This design was run with a modified .lib file in place of the original IHP SG13G2 PDK's. Gate delays, capacitances and power were changed (see the excerpt below), so these are not the results of the original IHP SG13G2. The PDK's .lef, .gds and wire RC files are unchanged.

**src/rtl/mem_pkg.sv**
```systemverilog
// Shared definitions for the memory-stage controller: opcodes, RAM direction
// encodings, the controller state type and a small opcode decode helper.
package mem_pkg;

  localparam logic [3:0] OP_LDR = 4'b1001;
  localparam logic [3:0] OP_STR = 4'b1010;

  localparam logic RW_READ  = 1'b1;
  localparam logic RW_WRITE = 1'b0;

  typedef enum logic [1:0] {
    IDLE   = 2'd0,
    ACCESS = 2'd1,
    DONE   = 2'd2
  } state_e;

  // True for the two opcodes that need the RAM bus
  function automatic logic is_mem_op(input logic [3:0] op);
    return (op == OP_LDR) || (op == OP_STR);
  endfunction

endpackage

```
**src/rtl/mem_timeout_ctr.sv**
```systemverilog
// Access watchdog for the memory-stage controller. Counts cycles while 'run'
// is high and flags 'expired' during the TIMEOUT-th such cycle, so the
// controller can abandon the access at the end of that cycle. 'clear' holds
// the count at zero while no access is in flight.
module mem_timeout_ctr #(
  parameter int TIMEOUT = 15
) (
  input  logic clk,
  input  logic rst,
  input  logic clear,
  input  logic run,
  output logic expired
);

  localparam int CNT_W = (TIMEOUT > 1) ? $clog2(TIMEOUT) : 1;

  logic [CNT_W-1:0] count_q;
  logic [CNT_W-1:0] count_d;

  // count_q holds the number of ACCESS cycles already completed
  assign expired = run && (count_q == CNT_W'(TIMEOUT - 1));

  // Next count: zero outside an access, advance once per access cycle
  always_comb begin
    count_d = count_q;
    if (clear) begin
      count_d = '0;
    end else if (run && !expired) begin
      count_d = count_q + 1'b1;
    end
  end

  // Count register with synchronous reset
  always_ff @(posedge clk) begin
    if (rst) begin
      count_q <= '0;
    end else begin
      count_q <= count_d;
    end
  end

endmodule

```
**src/rtl/mem_access_ctrl.sv**
```systemverilog
// Memory-stage controller between execute and the shared RAM/writeback path.
// LDR/STR own the RAM bus through a request/acknowledge handshake and stall
// execute until the RAM acknowledges; every other opcode forwards its ALU
// result to writeback one cycle after it is accepted.
// Optional feature: define MEM_TIMEOUT_EN to abort accesses that see no
// ram_ack within TIMEOUT cycles (reported as a one-cycle mem_err pulse).
module mem_access_ctrl
  import mem_pkg::*;
#(
  parameter int ADDR_W = 16,
  parameter int DATA_W = 32
`ifdef MEM_TIMEOUT_EN
  , parameter int TIMEOUT = 15
`endif
) (
  input  logic              clk,
  input  logic              rst,
  input  logic              in_valid,
  input  logic [3:0]        opcode,
  input  logic [DATA_W-1:0] source1,
  input  logic [DATA_W-1:0] source2,
  input  logic [DATA_W-1:0] alu_result,
  input  logic [DATA_W-1:0] ram_rdata,
  input  logic              ram_ack,
  output logic              ram_en,
  output logic              ram_rw,
  output logic [ADDR_W-1:0] ram_addr,
  output logic [DATA_W-1:0] ram_wdata,
  output logic              address_sel,
  output logic              stall,
  output logic              wb_valid,
  output logic [DATA_W-1:0] wb_data,
  output logic              wb_from_mem,
  output logic              mem_err
);

  state_e state_q, state_d;

  logic              ram_en_q,      ram_en_d;
  logic              ram_rw_q,      ram_rw_d;
  logic [ADDR_W-1:0] ram_addr_q,    ram_addr_d;
  logic [DATA_W-1:0] ram_wdata_q,   ram_wdata_d;
  logic              address_sel_q, address_sel_d;
  logic              wb_valid_q,    wb_valid_d;
  logic [DATA_W-1:0] wb_data_q,     wb_data_d;
  logic              wb_from_mem_q, wb_from_mem_d;
  logic              mem_err_q,     mem_err_d;
  logic              is_load_q,     is_load_d;

  logic in_access;
  logic can_accept;
  logic accept_mem;
  logic accept_alu;
  logic timeout_hit;

  // Upper address operand bits never reach the RAM bus
  logic unused_src1_hi;
  assign unused_src1_hi = ^source1[DATA_W-1:ADDR_W];

  // A new instruction is only looked at when no access is in flight
  assign in_access  = (state_q == ACCESS);
  assign can_accept = !in_access;
  assign accept_mem = can_accept && in_valid && is_mem_op(opcode);
  assign accept_alu = can_accept && in_valid && !is_mem_op(opcode);

  assign stall = in_access || accept_mem;

`ifdef MEM_TIMEOUT_EN
  mem_timeout_ctr #(
    .TIMEOUT(TIMEOUT)
  ) u_timeout_ctr (
    .clk    (clk),
    .rst    (rst),
    .clear  (!in_access),
    .run    (in_access),
    .expired(timeout_hit)
  );
`else
  assign timeout_hit = 1'b0;
`endif

  // State register
  always_ff @(posedge clk) begin
    if (rst) begin
      state_q <= IDLE;
    end else begin
      state_q <= state_d;
    end
  end

  // Next state: IDLE and DONE accept alike; ACCESS leaves on ack or abort
  always_comb begin
    state_d = state_q;
    case (state_q)
      IDLE, DONE: state_d = accept_mem ? ACCESS : IDLE;
      ACCESS:     if (ram_ack || timeout_hit) state_d = DONE;
      default:    state_d = IDLE;
    endcase
  end

  // Output next values: registered outputs hold unless an event updates them
  always_comb begin
    ram_en_d      = ram_en_q;
    ram_rw_d      = ram_rw_q;
    ram_addr_d    = ram_addr_q;
    ram_wdata_d   = ram_wdata_q;
    address_sel_d = address_sel_q;
    wb_valid_d    = 1'b0;
    wb_data_d     = wb_data_q;
    wb_from_mem_d = wb_from_mem_q;
    mem_err_d     = 1'b0;
    is_load_d     = is_load_q;

    if (accept_mem) begin
      ram_en_d      = 1'b1;
      address_sel_d = 1'b1;
      ram_addr_d    = source1[ADDR_W-1:0];
      is_load_d     = (opcode == OP_LDR);
      ram_rw_d      = (opcode == OP_LDR) ? RW_READ : RW_WRITE;
      if (opcode == OP_STR) begin
        ram_wdata_d = source2;
      end
    end else if (accept_alu) begin
      wb_valid_d    = 1'b1;
      wb_data_d     = alu_result;
      wb_from_mem_d = 1'b0;
    end else if (in_access) begin
      if (ram_ack) begin
        ram_en_d      = 1'b0;
        address_sel_d = 1'b0;
        if (is_load_q) begin
          wb_valid_d    = 1'b1;
          wb_data_d     = ram_rdata;
          wb_from_mem_d = 1'b1;
        end
      end else if (timeout_hit) begin
        ram_en_d      = 1'b0;
        address_sel_d = 1'b0;
        mem_err_d     = 1'b1;
      end
    end
  end

  // Output and access-kind registers with synchronous reset
  always_ff @(posedge clk) begin
    if (rst) begin
      ram_en_q      <= 1'b0;
      ram_rw_q      <= RW_READ;
      ram_addr_q    <= '0;
      ram_wdata_q   <= '0;
      address_sel_q <= 1'b0;
      wb_valid_q    <= 1'b0;
      wb_data_q     <= '0;
      wb_from_mem_q <= 1'b0;
      mem_err_q     <= 1'b0;
      is_load_q     <= 1'b0;
    end else begin
      ram_en_q      <= ram_en_d;
      ram_rw_q      <= ram_rw_d;
      ram_addr_q    <= ram_addr_d;
      ram_wdata_q   <= ram_wdata_d;
      address_sel_q <= address_sel_d;
      wb_valid_q    <= wb_valid_d;
      wb_data_q     <= wb_data_d;
      wb_from_mem_q <= wb_from_mem_d;
      mem_err_q     <= mem_err_d;
      is_load_q     <= is_load_d;
    end
  end

  assign ram_en      = ram_en_q;
  assign ram_rw      = ram_rw_q;
  assign ram_addr    = ram_addr_q;
  assign ram_wdata   = ram_wdata_q;
  assign address_sel = address_sel_q;
  assign wb_valid    = wb_valid_q;
  assign wb_data     = wb_data_q;
  assign wb_from_mem = wb_from_mem_q;
  assign mem_err     = mem_err_q;

endmodule
```
**config.mk**
```make
export PLATFORM = ihp-sg13g2
export DESIGN_NAME = mem_access_ctrl
export DESIGN_NICKNAME = d
export VERILOG_FILES = /design/src/rtl/mem_pkg.sv /design/src/rtl/mem_timeout_ctr.sv /design/src/rtl/mem_access_ctrl.sv
export SDC_FILE = /design/constraint.sdc
export NUM_CORES = 1
export LEC_CHECK = 0
export BUFFER_PORTS_ARGS = -buffer_cell sg13g2_buf_2
export CAP_MARGIN = 20
export CORE_ASPECT_RATIO = 0.7
export CORE_MARGIN = 20
export CORE_UTILIZATION = 50
export CTS_BUF_LIST = sg13g2_buf_8
export CTS_CLUSTER_DIAMETER = 60
export CTS_CLUSTER_SIZE = 8
export DETAILED_ROUTE_END_ITERATION = 12
export LIB_FILES = /design/modified/sg13g2_stdcell_typ_1p20V_25C.lib
export PLACE_DENSITY = 0.84
export SLEW_MARGIN = 10
export SYNTH_ARGS = -nofsm -noshare
export SYNTH_HDL_FRONTEND = slang
export SYNTH_SLANG_ARGS = --single-unit
```
**constraint.sdc**
```tcl
create_clock -name clk -period 1.2 [get_ports clk]
set_input_delay 0.24 -clock clk [delete_from_list [all_inputs] [get_ports clk]]
set_output_delay 0.24 -clock clk [all_outputs]
set_load 0.01 [all_outputs]
```
**ihp-sg13g2_excerpts/config.mk**
```make
# From ihp-sg13g2/config.mk (excerpt)
# The design's config.mk overrides what is set with ?=.
export DONT_USE_CELLS += \
sg13g2_lgcp_1 \
sg13g2_sighold \
sg13g2_slgcp_1 \
sg13g2_dfrbp_2
export IO_PLACER_V ?= Metal2
export IO_PLACER_H ?= Metal3
export MIN_ROUTING_LAYER    ?= Metal2
export MAX_ROUTING_LAYER    ?= Metal5
```
**ihp-sg13g2_excerpts/tech.lef**
```lef
# From ihp-sg13g2/lef/sg13g2_tech.lef (excerpt)
LAYER Metal2
  TYPE ROUTING ;
  DIRECTION VERTICAL ;
  PITCH 0.48 ;
  WIDTH 0.20 ;
END Metal2
LAYER Metal3
  TYPE ROUTING ;
  DIRECTION HORIZONTAL ;
  PITCH 0.42 ;
  WIDTH 0.20 ;
END Metal3
LAYER Metal4
  TYPE ROUTING ;
  DIRECTION VERTICAL ;
  PITCH 0.48 ;
  WIDTH 0.20 ;
END Metal4
LAYER Metal5
  TYPE ROUTING ;
  DIRECTION HORIZONTAL ;
  PITCH 0.42 ;
  WIDTH 0.20 ;
END Metal5
# From ihp-sg13g2/lef/sg13g2_stdcell.lef (excerpt)
SITE CoreSite
  CLASS CORE ;
  SIZE 0.48 BY 3.78 ;
END CoreSite
```
**ihp-sg13g2_excerpts/setRC.tcl**
```tcl
# From ihp-sg13g2/setRC.tcl (excerpt)
# kohm/um and pF/um, for estimates until the routed wires are extracted.
set_layer_rc -layer Metal2 -resistance 2.53519E-03 -capacitance 1.69121E-04
set_layer_rc -layer Metal3 -resistance 1.54329E-03 -capacitance 1.82832E-04
set_layer_rc -layer Metal4 -resistance 6.31424E-04 -capacitance 1.66454E-04
set_layer_rc -layer Metal5 -resistance 6.84051E-04 -capacitance 8.57431E-05
set_wire_rc -signal -resistance 2.07259E-03 -capacitance 1.73072E-04
set_wire_rc -clock -resistance 2.48603E-03 -capacitance 1.44812E-04
```
**ihp-sg13g2_excerpts/modified/cells.lib**
```liberty
/* modified .lib: these are not the original PDK's values */
/* An excerpt, not the whole library; the values are the modified ones that the flow read. Cells:
   for some kinds of gate, the type with the most total area after synthesis of run 1. It also
   covers part of the worst setup path after synthesis of run 1. Some of that path's arcs have their
   delay table, with only the index points near the path's slews and loads. Of an arc's conditions,
   only those that set its delay on the path are kept. Further tables are examples, with their first
   few index points only. Other cells, attributes and tables are omitted. */
/* /design/modified/sg13g2_stdcell_typ_1p20V_25C.lib (modified) */
library (sg13g2_stdcell_typ_1p20V_25C) {
  delay_model : table_lookup;
  capacitive_load_unit (1,pf);
  leakage_power_unit : "1pW";
  time_unit : "1ns";
  voltage_unit : "1V";
  input_threshold_pct_fall : 50;
  input_threshold_pct_rise : 50;
  nom_voltage : 1.2;
  output_threshold_pct_fall : 50;
  output_threshold_pct_rise : 50;
  slew_lower_threshold_pct_fall : 20;
  slew_lower_threshold_pct_rise : 20;
  slew_upper_threshold_pct_fall : 80;
  slew_upper_threshold_pct_rise : 80;
  power_lut_template (POWER_7x7ds1) {
    variable_1 : input_transition_time;
    variable_2 : total_output_net_capacitance;
  }
  lu_table_template (TIMING_DELAY_7x7ds1) {
    variable_1 : input_net_transition;
    variable_2 : total_output_net_capacitance;
  }
  power_lut_template (passive_POWER_7x1ds1) {
    variable_1 : input_transition_time;
  }
  cell (sg13g2_a221oi_1) {
    area : 14.5152;
    cell_leakage_power : 217.841;
    pin (Y) {
      direction : "output";
      function : "!((A1*A2)+(B1*B2)+C1)";
      timing () {
        related_pin : "A2";
        timing_sense : negative_unate;
        timing_type : combinational;
        when : "(A1 * B1 * !B2 * !C1)";
        cell_rise (TIMING_DELAY_7x7ds1) {
          index_1 ("0.0186, 0.0966");
          index_2 ("0.001, 0.0234");
          values ( \
            "0.11269, 0.302365", \
            "0.141444, 0.332313" \
          );
        }
      }
    }
    pin (A1) {
      direction : "input";
      capacitance : 0.00447949;
    }
    pin (A2) {
      direction : "input";
      capacitance : 0.00453373;
    }
    pin (B1) {
      direction : "input";
      capacitance : 0.00441604;
    }
    pin (B2) {
      direction : "input";
      capacitance : 0.00456109;
    }
    pin (C1) {
      direction : "input";
      capacitance : 0.00431241;
    }
  }
  cell (sg13g2_and3_1) {
    area : 12.7008;
    pin (X) {
      direction : "output";
      function : "(A*B*C)";
      timing () {
        related_pin : "C";
        timing_sense : positive_unate;
        timing_type : combinational;
        cell_rise (TIMING_DELAY_7x7ds1) {
          index_1 ("0.0186, 0.0966");
          index_2 ("0.001, 0.0234");
          values ( \
            "0.108114, 0.18724", \
            "0.1386, 0.218412" \
          );
        }
      }
    }
    pin (A) {
      direction : "input";
      capacitance : 0.00334715;
    }
    pin (B) {
      direction : "input";
      capacitance : 0.00331902;
    }
    pin (C) {
      direction : "input";
      capacitance : 0.00332967;
    }
  }
  cell (sg13g2_and4_1) {
    area : 14.5152;
    cell_leakage_power : 379.772;
    pin (X) {
      direction : "output";
      function : "(A*B*C*D)";
    }
    pin (A) {
      direction : "input";
      capacitance : 0.0031281;
    }
    pin (B) {
      direction : "input";
      capacitance : 0.00329444;
    }
    pin (C) {
      direction : "input";
      capacitance : 0.00328837;
    }
    pin (D) {
      direction : "input";
      capacitance : 0.00329888;
    }
  }
  cell (sg13g2_buf_8) {
    area : 23.5872;
    cell_leakage_power : 1766.36;
    pin (X) {
      direction : "output";
      function : "A";
      timing () {
        related_pin : "A";
        timing_sense : positive_unate;
        timing_type : combinational;
        cell_rise (TIMING_DELAY_7x7ds1) {
          index_1 ("0.0186, 0.0966, 0.174");
          index_2 ("0.001, 0.1872, 0.312");
          values ( \
            "0.0391093, 0.0900977, 0.120805", \
            "0.0655749, 0.117387, 0.147989", \
            "0.0827932, 0.135979, 0.166516" \
          );
        }
      }
    }
    pin (A) {
      direction : "input";
      capacitance : 0.00856578;
    }
  }
  cell (sg13g2_dfrbpq_1) {
    area : 48.9888;
    cell_leakage_power : 1276.29;
    pin (Q) {
      direction : "output";
      function : "IQ";
      timing () {
        related_pin : "CLK";
        timing_sense : non_unate;
        timing_type : rising_edge;
        cell_rise (TIMING_DELAY_7x7ds1) {
          index_1 ("0.0186, 0.0966");
          index_2 ("0.001, 0.0234, 0.039");
          values ( \
            "0.175069, 0.248143, 0.296657", \
            "0.217149, 0.290866, 0.33951" \
          );
        }
      }
    }
    pin (CLK) {
      direction : "input";
      capacitance : 0.00340671;
      internal_power () {
        rise_power (passive_POWER_7x1ds1) {
          index_1 ("0.0186, 0.0966");
          values ( \
            "0.00740136, 0.00714254" \
          );
        }
      }
    }
    pin (D) {
      direction : "input";
      capacitance : 0.00174613;
    }
    pin (RESET_B) {
      direction : "input";
      capacitance : 0.00625659;
    }
    ff (IQ,IQN) {
      clear : "RESET_B'";
      clocked_on : "CLK";
      next_state : "D";
    }
  }
  cell (sg13g2_inv_1) {
    area : 5.4432;
    cell_leakage_power : 172.629;
    pin (Y) {
      direction : "output";
      function : "!(A)";
      timing () {
        related_pin : "A";
        timing_sense : negative_unate;
        timing_type : combinational;
        cell_rise (TIMING_DELAY_7x7ds1) {
          index_1 ("0.0186, 0.0966, 0.174");
          index_2 ("0.001, 0.0234, 0.039");
          values ( \
            "0.0234438, 0.0967825, 0.146076", \
            "0.0454101, 0.145212, 0.19647", \
            "0.0563836, 0.183574, 0.24081" \
          );
        }
      }
    }
    pin (A) {
      direction : "input";
      capacitance : 0.00367034;
    }
  }
  cell (sg13g2_mux2_1) {
    area : 18.144;
    cell_leakage_power : 463.117;
    pin (X) {
      direction : "output";
      function : "(!S*A0)+(S*A1)";
      timing () {
        related_pin : "S";
        timing_sense : negative_unate;
        timing_type : combinational;
        when : "(A0 * !A1)";
        cell_fall (TIMING_DELAY_7x7ds1) {
          index_1 ("0.0186, 0.0966, 0.174");
          index_2 ("0.001, 0.0234");
          values ( \
            "0.120588, 0.178075", \
            "0.149633, 0.207057", \
            "0.168141, 0.225463" \
          );
        }
      }
      internal_power () {
        related_pin : "S";
        rise_power (POWER_7x7ds1) {
          index_1 ("0.0186, 0.0966");
          index_2 ("0.001, 0.0234");
          values ( \
            "0.010166, 0.0105923", \
            "0.0100637, 0.0104683" \
          );
        }
      }
    }
    pin (A0) {
      direction : "input";
      capacitance : 0.00419863;
    }
    pin (A1) {
      direction : "input";
      capacitance : 0.00435576;
    }
    pin (S) {
      direction : "input";
      capacitance : 0.00762597;
    }
  }
  cell (sg13g2_nand2_1) {
    area : 7.2576;
    cell_leakage_power : 145.43;
    pin (Y) {
      direction : "output";
      function : "!(A*B)";
      timing () {
        related_pin : "A";
        timing_sense : negative_unate;
        timing_type : combinational;
        cell_rise (TIMING_DELAY_7x7ds1) {
          index_1 ("0.0186, 0.0966, 0.174");
          index_2 ("0.001, 0.0234, 0.039");
          values ( \
            "0.0222636, 0.0851231, 0.127494", \
            "0.0428315, 0.126923, 0.170805", \
            "0.0530957, 0.160042, 0.209165" \
          );
        }
      }
      internal_power () {
        related_pin : "B";
        rise_power (POWER_7x7ds1) {
          index_1 ("0.0186, 0.0966");
          index_2 ("0.001, 0.0234");
          values ( \
            "0.00226342, 0.00243461", \
            "0.00208641, 0.00227666" \
          );
        }
      }
    }
    pin (A) {
      direction : "input";
      capacitance : 0.00386715;
    }
    pin (B) {
      direction : "input";
      capacitance : 0.00399068;
    }
  }
  cell (sg13g2_nor2_1) {
    area : 7.2576;
    cell_leakage_power : 189.895;
    pin (Y) {
      direction : "output";
      function : "!(A+B)";
    }
    pin (A) {
      direction : "input";
      capacitance : 0.0035576;
    }
    pin (B) {
      direction : "input";
      capacitance : 0.0034153;
    }
  }
  cell (sg13g2_nor2b_2) {
    area : 12.7008;
    pin (Y) {
      direction : "output";
      function : "!(A+!B_N)";
      timing () {
        related_pin : "B_N";
        timing_sense : positive_unate;
        timing_type : combinational;
        cell_rise (TIMING_DELAY_7x7ds1) {
          index_1 ("0.0186, 0.0966, 0.174");
          index_2 ("0.001, 0.0468");
          values ( \
            "0.0542045, 0.147648", \
            "0.080443, 0.173968", \
            "0.0978627, 0.191935" \
          );
        }
      }
    }
    pin (A) {
      direction : "input";
      capacitance : 0.00663583;
    }
    pin (B_N) {
      direction : "input";
      capacitance : 0.00313615;
    }
  }
  cell (sg13g2_o21ai_1) {
    area : 9.072;
    cell_leakage_power : 169.698;
    pin (Y) {
      direction : "output";
      function : "!((A1+A2)*B1)";
      timing () {
        related_pin : "A1";
        timing_sense : negative_unate;
        timing_type : combinational;
        cell_rise (TIMING_DELAY_7x7ds1) {
          index_1 ("0.0186, 0.0966, 0.174");
          index_2 ("0.001, 0.0234, 0.039");
          values ( \
            "0.0534732, 0.178902, 0.264787", \
            "0.0762786, 0.204826, 0.290938", \
            "0.0911072, 0.227012, 0.313439" \
          );
        }
      }
    }
    pin (A1) {
      direction : "input";
      capacitance : 0.00458531;
    }
    pin (A2) {
      direction : "input";
      capacitance : 0.00454322;
    }
    pin (B1) {
      direction : "input";
      capacitance : 0.0043651;
    }
  }
  cell (sg13g2_or3_1) {
    area : 12.7008;
    cell_leakage_power : 153.623;
    pin (X) {
      direction : "output";
      function : "(A+B+C)";
      timing () {
        related_pin : "A";
        timing_sense : positive_unate;
        timing_type : combinational;
        cell_rise (TIMING_DELAY_7x7ds1) {
          index_1 ("0.0186, 0.0966");
          index_2 ("0.001, 0.0234, 0.039");
          values ( \
            "0.0587463, 0.120299, 0.160075", \
            "0.0959522, 0.157864, 0.197604" \
          );
        }
      }
    }
    pin (A) {
      direction : "input";
      capacitance : 0.00358004;
    }
    pin (B) {
      direction : "input";
      capacitance : 0.00348813;
    }
    pin (C) {
      direction : "input";
      capacitance : 0.00331625;
    }
  }
  cell (sg13g2_tiehi) {
    area : 7.2576;
    cell_leakage_power : 72.002;
    pin (L_HI) {
      direction : "output";
      function : "1";
    }
  }
  cell (sg13g2_xor2_1) {
    area : 14.5152;
    cell_leakage_power : 504.55;
    pin (X) {
      direction : "output";
      function : "(A^B)";
      timing () {
        related_pin : "A";
        timing_sense : non_unate;
        timing_type : combinational;
        cell_rise (TIMING_DELAY_7x7ds1) {
          index_1 ("0.0186, 0.0966, 0.174");
          index_2 ("0.001, 0.0234");
          values ( \
            "0.0534408, 0.173507", \
            "0.079479, 0.203628", \
            "0.0954135, 0.228983" \
          );
        }
      }
    }
    pin (A) {
      direction : "input";
      capacitance : 0.00781357;
    }
    pin (B) {
      direction : "input";
      capacitance : 0.00698443;
    }
  }
}
```
# results with the modified .lib
# After elaboration in Yosys (flattened, before gate mapping)
# Index checks and enable logic that the tools add are counted.
# op_classes
n_mux	20
reduce_logical	18
n_bitwise	1
eq_ne	6
# op_table
cell	count
$mux 32	4
$mux 1	14
$reduce_bool 2->1	5
$eq 4x4->1 const B	2
$ne 2x2->1 const B	2
$pmux 2 s2	1
$reduce_and 4->1	1
$reduce_or 2->1	2
$logic_and 1x1->1	3
$reduce_and 3->1	1
$eq 2x1->1 const B	1
$eq 2x2->1 const B	1
$logic_not 1->1	2
$logic_not 2->1	1
$logic_or 1x1->1	2
$mux 2	1
$reduce_and 2->1	1
$not 1->1	1
# word_totals
out_inout_bits	87
regBits	87
inputBits	136
word_cells	54

# Longest topological paths before layout
# Gate-level depths: netlist of run 1.
# depth
depth_word	6
mapped_depth	6
ltp_nobuf	4

# Worst setup path after synthesis of run 1
# OpenSTA, ideal clock, no wires.
# synth_path
path_kind	flip-flop to flip-flop
startpoint	register state_q[0]
endpoint	register wb_data_q[10], in the netlist wb_data[10]
t_arrival_ps	866
path_stages_with_launch	7
required_ps	1045
path_slack_ps	179
path_cell_list	dfrbpq_1 nor2b_2 and3_1 buf_4 buf_8 mux2_1 a221oi_1
# synth_via
elab_chain_cells	6
elab_cells_between_ends	11
# synth_lines
item	line_no	rtl
start, declared	mem_access_ctrl.sv:37	state_e state_q, state_d;
start signal, assigned	mem_access_ctrl.sv:87	state_q <= state_d;
$eq 2x1->1 (*)	mem_access_ctrl.sv:61	assign in_access = (state_q == ACCESS);
$logic_not 1->1	mem_access_ctrl.sv:62	assign can_accept = !in_access;
$logic_and 1x1->1	mem_access_ctrl.sv:63, mem_access_ctrl.sv:64	
$logic_and 1x1->1, on equally long branches	mem_access_ctrl.sv:64, mem_access_ctrl.sv:63	
$reduce_bool 2->1 (no line) / $not 1->1 (equally long branches)	-	
$reduce_and 4->1 (no line)	-	
end signal, assigned	mem_access_ctrl.sv:164	wb_data_q <= wb_data_d;
end, declared	mem_access_ctrl.sv:45	logic [DATA_W-1:0] wb_data_q, wb_data_d;
# Mark *: on every way between the ends. The rest lies on a longest branch, timed or not.
# A chain may end at the register's enable or synchronous reset.

# Worst setup path in the final report of run 1
# layout_path
startpoint	register state_q[0]
endpoint	register wb_data_q[30], in the netlist wb_data[30]
# The elaborated chain is that of the path after synthesis.

# The excerpt's cells in the synthesized netlist of run 1
# synth_cells_by_type
cell_type	count	area_um2
dfrbpq_1	87	4262.0
nand2_1	89	645.9
mux2_1	32	580.6
a221oi_1	32	464.5
inv_1	67	364.7
nor2_1	35	254.0
buf_8	7	165.1
o21ai_1	4	36.3
and4_1	2	29.0
nor2b_2	2	25.4
xor2_1	1	14.5
and3_1	1	12.7
or3_1	1	12.7
tiehi	1	7.3
types not in the excerpt (13)	107	1088.6
all cells	468	7963.4

# Slew, load and delay along the worst setup path after synthesis of run 1
# OpenSTA, ideal clock, no wires.
# synth_launch
path_kind	flip-flop to flip-flop
launch_clock_arrival_ns	0.0000
# synth_path_arcs
cell_type	pins	edge_in_out	input_slew_ns	load_pF	arc_delay_ns
dfrbpq_1	CLK->Q	rise->rise	0.0000	0.0144	0.2088
nor2b_2	B_N->Y	rise->rise	0.0770	0.0153	0.1029
and3_1	C->X	rise->rise	0.0576	0.0039	0.1335
buf_4	A->X	rise->rise	0.0381	0.0569	0.0890
buf_8	A->X	rise->rise	0.0508	0.0770	0.0710
mux2_1	S->X	rise->fall	0.0365	0.0045	0.1361
a221oi_1	A2->Y	fall->rise	0.0343	0.0017	0.1247
# synth_path_end
t_arrival_ns	0.8660
required_ns	1.0454
path_slack_ns	0.1793

# results with the modified .lib
==> results.yml, run 1 <==
layout:
  final_cell_mix: "213 x buf_2, 89 x nand2_1, 87 x dfrbpq_1, 87 x tiehi, 76 x inv_1"
  n_fill_cell: 727
  final_util_pct: 71.1
  drive_gt1_share_pct: 32.1
  syn_to_final_growth_pct: 36.8
  nNetsFinal: 932
  regArea_sq_um: 4260
  multi_input_area_sq_um: 2830
  final_common_cell: "buf_2"
  final_cells: 803
  antenna_cells: 0
timing:
  fin_crit_ps: 1140
  final_hold_viol_count: 0
  slew_headroom_pct: 92.3
  timing.final.max_slew_violations: 0
  fin_crit_sh_pct: 94.7
  worst_slew_pin_slew_ps: 192
  clock_skew_ps: 2.24
  setup_viol: 0
  fmax_ghz: 0.880
  setup_tns_ps: 0
  drv_fanout: 1
setup_path:
  critical_path_buf_inv_count: 2
  endpoint_kind: "flop"
  critical_path_class: "flop to flop"
  cp-start-kind: "flop"
  crit_chain: "nor2b_2 > and3_1 > buf_8 > buf_2 > mux2_1 > a221oi_1"
  cp.required_ps: 1180
  slowest_delay_ps: 230
  cp_max_fo: 8
  arrival_ps: 1120
  crit_slowest_cell: "dfrbpq_1"
  crit_family: "simple AND/OR/NAND/NOR gates"
global_routing:
  overflow: 0
  grt_pass1_wl_um: 30000
  antenna_found_initial: 0
  metal2_usage_pct: 23.4
  grt_pass1_vias: 4339
  grt_util_metal4_pct: 0.193
  grtUsagemetal3_pct: 15.6
  busiest_layer: "Metal2"
  track_usage_pct: 9.58
  grt_max_degree: 17
detailed_routing:
  via_per_inst: 5.08
  first_pass_iters: 4
  drt.antenna.violating_nets: 0
  routedWlPerCell_um: 24.9
  drc_errors: 0
  initialDrtViolationCount: 221
  vias: 4079
  drt-total-wl_um: 20000
run:
  maxCapViolations: 0
power:
  p_leak_uw: 0.580
  p_per_area_nw_per_um2: 476
  peakVddDrop_uv: 19700
cts:
  clk_latency_ps: 150
  clk_path_buf_depth: 2
  cts_tree: "done"
  clk_pin_slew_worst_paths_ps: 20
  numCtsBuffers: 17
  cts.sink_count: 87
  cts_root_buf: "buf_8"
  htreeDepth: 4
  cts_hold_buf: 0
die:
  dieArea_sq_um: 27800
  tap_cells: 0
  start_util_pct: 51.9
  design.portCount: 223
  chipWidth_um: 191
  row_count: 27
  die_h_um: 146
  core-area_sq_um: 15300
placement:
  place_inst: 775
  place_congestion: 0.596
  dp_hpwl_um: 16700
  io_buffers: 205
synthesis:
  synth_cell_types: 27
  netlist_instances: 468
  yosysWarnings: 1
  ys_seq_elements: 87
  synth_seq_area_share_pct: 53.5
  syn_area_per_cell_sq_um: 17.0
  ys.flop_type: "dfrbpq_1"
  synth_area_sq_um: 7960
run_status:
  status: "complete, but fails checks"
  violations: "fanout limit"
min_path:
  hold_path_class: "primary input to flop"
==> final timing paths <==
kind | slack, ps | startpoint | end | cells past startpoint
max | 60 | state_q[0] | wb_data[30] | 6
min | 250 | source1[9] | ram_addr[9] | 3
max reg2reg | 60 | state_q[0] | wb_data[30] | 6
min reg2reg | 330 | ram_addr[1] | ram_addr[1] | 2
==> flip-flops by register name, indices dropped and copies added (netlist names) <==
name / count
address_sel: 1
is_load_q: 1
ram_addr: 16
ram_rw: 1
ram_wdata: 32
state_q: 2
wb_data: 32
wb_from_mem: 1
wb_valid: 1
==> stage by stage <==
step | area [sq um] | hold WS [ps] | power [uW] | setup slack, ps
floorplan | 8590 | 332 | 3120 | 179
global placement | 10400 | 319 | 3380 | 51.0
detailed placement | 10400 | 326 | 3410 | 25.4
CTS | 10900 | 232 | 5230 | 14.1
global route | 10900 | 231 | 5390 | -4.41
finish | 10900 | 246 | 5190 | 63.8
==> Yosys cell counts, types with 2 or more instances <==
master | count | area, sq um
dfrbpq_1 | 87 | 4260
buf_4 | 6 | 87.1
a21oi_1 | 44 | 399
inv_1 | 67 | 365
buf_8 | 7 | 165
and4_1 | 2 | 29.0
buf_1 | 17 | 123
o21ai_1 | 4 | 36.3
mux2_1 | 32 | 581
nor2_1 | 35 | 254
buf_2 | 8 | 72.6
nor2b_1 | 2 | 18.1
nand2b_1 | 3 | 27.2
a21oi_2 | 9 | 131
a221oi_1 | 32 | 464
nand4_1 | 3 | 32.7
nor2b_2 | 2 | 25.4
nand2_2 | 11 | 120
nand2_1 | 89 | 646
==> power by group <==
| part | internal, uW | total [uW] | switching [uW] |
|---|---|---|---|
| Clock | 961 | 1790 | 832 |
| Combinational | 264 | 628 | 363 |
| Sequential | 2730 | 2770 | 41.6 |
==> area by class of cell <==
cell class	count	share of cell area [%]
multi-input cells	273	26.0
repair buffers	262	21.6
clock inverters	9	0.450
tie cells	88	5.86
clock buffers	17	3.68
flip-flops and latches	87	39.1
inverters	67	3.35
==> what timing repair did <==
action                                  4_1_cts  5_1_grt
endpoints found under the setup margin        0       18
setup buffers                                 0        2
resized for setup                             0        2
==> tightest hold or removal path, delay by kind of cell <==
kind                   cells  cell delay (ps)
and+or+nand+nor            1               30
AOI/OAI and AO/OA          1               40
buffers and inverters      1               40
==> logic make-up after synthesis <==
logic type	synth area share (%)
AOI/OAI and AO/OA	12.9
and+or+nand+nor	15.1
xor gates and xnor gates	0.182
buffers and inverters	10.8
other	0.182
muxes	7.29
DFF	53.5
==> per-layer routing <==
layer   share of wire [%]  routed length (um)
Metal4                2.0                 405
Metal3                 46                9120
Metal5                  0                   0
Metal2                 52               10500
No activity file was read; power rests on OpenSTA's default activity.
==> inputs of run 2 (changes only) <==
- PLACE_DENSITY: 0.84 -> 0.81
- REMOVE_ABC_BUFFERS: not set -> 1
- TNS_END_PERCENT: not set -> 10
# results with the modified .lib
==> results.yml, run 2 (same netlist as run 1, synthesis figures left out) <==
power:
  p_sw_share_pct: 23.9
  p_sw_uw: 1250
  seq_power_share_pct: 53.2
  p_per_area_nw_per_um2: 474
  p_leak_uw: 0.572
  power_uw: 5210
  peakVddDrop_uv: 5730
  p_comb_share_pct: 12.2
  p_int_uw: 3960
  pwr-share-clk_pct: 34.6
cts:
  cts_tree: "done"
  cts_root_buf: "buf_8"
  post-cts-setup-buffers: 0
  cts.sink_count: 87
  htreeDepth: 4
  clk_pin_slew_worst_paths_ps: 20
  cts_resized: 0
  numCtsBuffers: 17
  cts_hold_buf: 0
  clk_path_buf_depth: 2
  clk_latency_ps: 150
layout:
  final_common_cell: "buf_2"
  drive_gt1_share_pct: 32.8
  design_area_sq_um: 11000
  final_cell_mix: "219 x buf_2, 89 x nand2_1, 87 x dfrbpq_1, 87 x tiehi, 76 x inv_1"
  syn_to_final_growth_pct: 38.0
  nNetsFinal: 940
  antenna_cells: 0
placement:
  dp_hpwl_um: 16700
  pre_cts_slack_ps: 55.8
  io_buffers: 205
  place_area_sq_um: 10500
  place_congestion: 0.589
die:
  dieArea_sq_um: 27800
  chipWidth_um: 191
  design.portCount: 223
  core-area_sq_um: 15300
  row_count: 27
  tap_cells: 0
  die_h_um: 146
  start_util_pct: 51.9
timing:
  clock_skew_ps: 5.43
  fin_crit_sh_pct: 94.8
  setup_viol: 0
  timing.final.max_slew_violations: 0
  slew_headroom_pct: 93.2
  fmax_ghz: 0.879
  drv_fanout: 1
  final_hold_viol_count: 0
  fin_crit_ps: 1140
  rsz0062_at_grt: "false"
  timing.final.ws_setup_ps: 62.0
  worst_slew_pin_slew_ps: 170
global_routing:
  grt_pass1_wl_um: 30100
  grt_util_metal4_pct: 0.0321
  grt_pass1_vias: 4351
  track_usage_pct: 9.49
  antenna_found_initial: 0
  overflow: 0
  grt_max_degree: 17
  metal2_usage_pct: 24.0
  grtUsagemetal3_pct: 14.9
  busiest_layer: "Metal2"
setup_path:
  arrival_ps: 1120
  critical_path_buf_inv_count: 2
  r2r_setup_slack_ps: 60
  endpoint_kind: "flop"
  slowest_delay_ps: 200
  crit_slowest_cell: "dfrbpq_1"
  crit_family: "simple AND/OR/NAND/NOR gates"
  crit_chain: "nor2b_2 > and3_1 > buf_8 > buf_2 > mux2_1 > a221oi_1"
  critical_path_class: "flop to flop"
  cp.required_ps: 1180
  cp-start-kind: "flop"
  cp_max_fo: 8
detailed_routing:
  drt-total-wl_um: 19900
  drt.antenna.violating_nets: 0
  metal2Wirelength_um: 10900
  metal4_length_um: 231
  wl_metal3_um: 8680
  vias: 4001
  via_per_inst: 4.93
  drc_errors: 0
  initialDrtViolationCount: 209
  first_pass_iters: 4
  routedWlPerCell_um: 24.5
run_status:
  violations: "fanout limit"
  status: "complete, but fails checks"
run:
  maxCapViolations: 0
min_path:
  hold_path_class: "primary input to flop"
[run 2: cell types whose count changed in the layout (fill, tap and decap cells not counted)]
| cell | delta |
|---|---|
| buf_2 | +6 |
| buf_4 | +1 |
| buf_8 | +1 |
[run 2: cell type report]
type,count,area [sq um]
Clock inverter,9,49.0
Tie cell,88,639
Clock buffer,17,401
Inverter,67,365
Sequential cell,87,4260
Multi-Input combinational cell,273,2830
Timing Repair Buffer,270,2440
Fill cell,740,4350
[run 2: path summary, 6_finish.rpt]
kind              endpoint  cells past startpoint     startpoint
min reg2reg  ram_wdata[31]                      2  ram_wdata[31]
min           ram_addr[11]                      3    source1[11]
max            wb_data[28]                      6     state_q[0]
max reg2reg    wb_data[28]                      6     state_q[0]
[run 2: per-layer routing]
metal	part of all wire [%]	vias to the layer above
Metal1	-	2179
Metal2	55	1766
Metal3	44	56
Metal4	1.2	0
Metal5	0	-
[run 2: stage by stage]
stage / util [%] / hold WS, ps / setup TNS (ps) / cells
2_1_floorplan: - / 293 / -42490 / 515
3_3_place_gp: 68.7 / 315 / 0 / 785
6_report: 71.7 / 247 / 0 / 811
4_1_cts: 71.6 / 235 / 0 / 811
3_5_place_dp: 68.7 / 321 / 0 / 785
5_1_grt: 71.7 / 235 / 0 / 811
[run 2: power groups by stage]
stage          clock (uW)  sequential, uW  combinational, uW
2_1_floorplan           0            2810                249
3_3_place_gp            0            2780                606
3_5_place_dp            0            2790                628
4_1_cts              1840            2770                633
5_1_grt              1940            2780                698
6_report             1800            2770                636
[run 2: worst register-to-register path, delay by kind of cell, from the launching register on]
| kind | cells | stage delay, ps |
|---|---|---|
| AO/OA/AOI/OAI | 1 | 160 |
| AND/OR/NAND/NOR | 2 | 260 |
| multiplexers | 1 | 170 |
| flip-flops | 1 | 200 |
| buffers and inverters | 2 | 180 |
==> inputs of run 3 (changes only) <==
- CELL_PAD_IN_SITES_DETAIL_PLACEMENT: not set -> 2
- CELL_PAD_IN_SITES_GLOBAL_PLACEMENT: not set -> 2
- CORE_UTILIZATION: 50 -> 30
- PLACE_DENSITY: 0.81 -> 0.79
# results with the modified .lib
==> results.yml, run 3 (same netlist as run 1, synthesis figures left out) <==
setup_path:
  cp-start-kind: "flop"
  endpoint: "wb_data[28]"
  r2r_start: "state_q[0]"
  endpoint_kind: "flop"
  arrival_ps: 1130
  cp_max_fo: 8
  r2r_setup_slack_ps: 60
  critical_path_class: "flop to flop"
  worst_r2r_endpoint: "wb_data[28]"
  startpoint: "state_q[0]"
  reg2reg_depth: 6
  cp.required_ps: 1190
global_routing:
  grt_pass1_vias: 4742
  antenna_found_initial: 0
  track_usage_pct: 7.66
  overflow: 0
  grt_max_degree: 17
  grt_pass1_wl_um: 35800
cts:
  clk_path_buf_depth: 2
  cts_tree: "done"
  clk_pin_slew_worst_paths_ps: 20
  numCtsBuffers: 17
  htreeDepth: 4
  clk_latency_ps: 150
  cts_hold_buf: 0
  cts.sink_count: 87
  cts_root_buf: "buf_8"
timing:
  slew_headroom_pct: 92.1
  drv_fanout: 1
  fin_crit_sh_pct: 94.7
  rsz0062_at_grt: "true"
  whs_ps: 245
  timing.final.max_slew_violations: 0
  final_hold_viol_count: 0
  fin_crit_ps: 1140
  setup_viol: 0
  worst_slew_pin_slew_ps: 197
  fmax_ghz: 0.880
  timing.final.ws_setup_ps: 63.7
  clock_skew_ps: 3.22
detailed_routing:
  drc_errors: 0
  via_per_inst: 5.03
  routedWlPerCell_um: 29.0
  first_pass_iters: 4
  drt.antenna.violating_nets: 0
  drt-total-wl_um: 23600
  initialDrtViolationCount: 98
  vias: 4095
die:
  design.portCount: 223
  row_count: 35
  core-area_sq_um: 25700
  die_h_um: 176
  start_util_pct: 31.0
  dieArea_sq_um: 41400
  tap_cells: 0
  chipWidth_um: 235
layout:
  n_fill_cell: 1751
  antenna_cells: 0
  final_cells: 814
  design_area_sq_um: 11100
  drive_gt1_share_pct: 33.2
  syn_to_final_growth_pct: 39.1
  final_common_cell: "buf_2"
  final_cell_mix: "216 x buf_2, 89 x nand2_1, 87 x tiehi"
  nNetsFinal: 943
placement:
  pre_cts_slack_ps: -22.5
  io_buffers: 205
  dp_hpwl_um: 20000
  place_congestion: 0.538
  place_inst: 788
  place_area_sq_um: 10600
run_status:
  violations: "fanout limit"
  status: "complete, but fails checks"
power:
  peakVddDrop_uv: 11300
  p_leak_uw: 1.34
  p_per_area_nw_per_um2: 476
run:
  maxCapViolations: 0
min_path:
  hp-start: "source1[13]"
  hold_path_class: "primary input to flop"
-- run 3: critical path: stages, from the launching register on --
cell and delay [ps]:
dfrbpq_2 220, nor2b_2 110, and3_2 180, buf_1 90, buf_8 70, mux2_1 150
a221oi_1 150
-- run 3: how the worst min path moves through the flow --
stage	slack, ps	end	cells past startpoint
floorplan	290	address_sel	1
global placement	320	ram_wdata[13]	2
detailed placement	320	ram_wdata[6]	2
CTS	230	ram_wdata[4]	3
global route	230	ram_wdata[20]	3
finish	250	ram_addr[13]	3
-- run 3: routing by layer --
| layer | global-route usage, % | up-vias | part of all wire (%) | routed length, um |
|---|---|---|---|---|
| Metal3 | 11.4 | 26 | 41 | 9650 |
| Metal4 | 0 | 0 | 0.59 | 139 |
| Metal5 | 0 | - | 0 | 0 |
| Metal1 | - | 2196 | - | - |
| Metal2 | 20.3 | 1873 | 59 | 13900 |
-- run 3: repair_timing --
action | CTS | global route
gates resized for setup | 4 | 2
setup endpoints to repair | 18 | 16
setup buffers | 0 | 0
cloned | 0 | 0
pin swaps | 0 | 8
-- run 3: cell type report --
cell class | count | area (sq um) | area share [%]
clock buffers | 17 | 401 | 3.62
tie cells | 88 | 639 | 5.76
flip-flops and latches | 87 | 4260 | 38.5
multi-input cells | 273 | 2830 | 25.5
clock inverters | 9 | 49.0 | 0.442
repair buffers | 273 | 2530 | 22.9
inverters | 67 | 365 | 3.29
-- run 3: where the power goes --
| part | switching (uW) | total [uW] | internal [uW] |
|---|---|---|---|
| Combinational | 380 | 659 | 278 |
| Sequential | 42.7 | 2770 | 2730 |
| Clock | 881 | 1840 | 962 |
-- run 3: metrics by stage --
step | utilization [%] | power [uW] | setup TNS, ps
after floorplan | - | 3050 | -42490
after global placement | 41.2 | 3420 | 0
after detailed placement | 41.2 | 3450 | -111
after CTS | 43.0 | 5360 | 0
after global routing | 43.1 | 5550 | -20.6
final | 43.1 | 5270 | 0
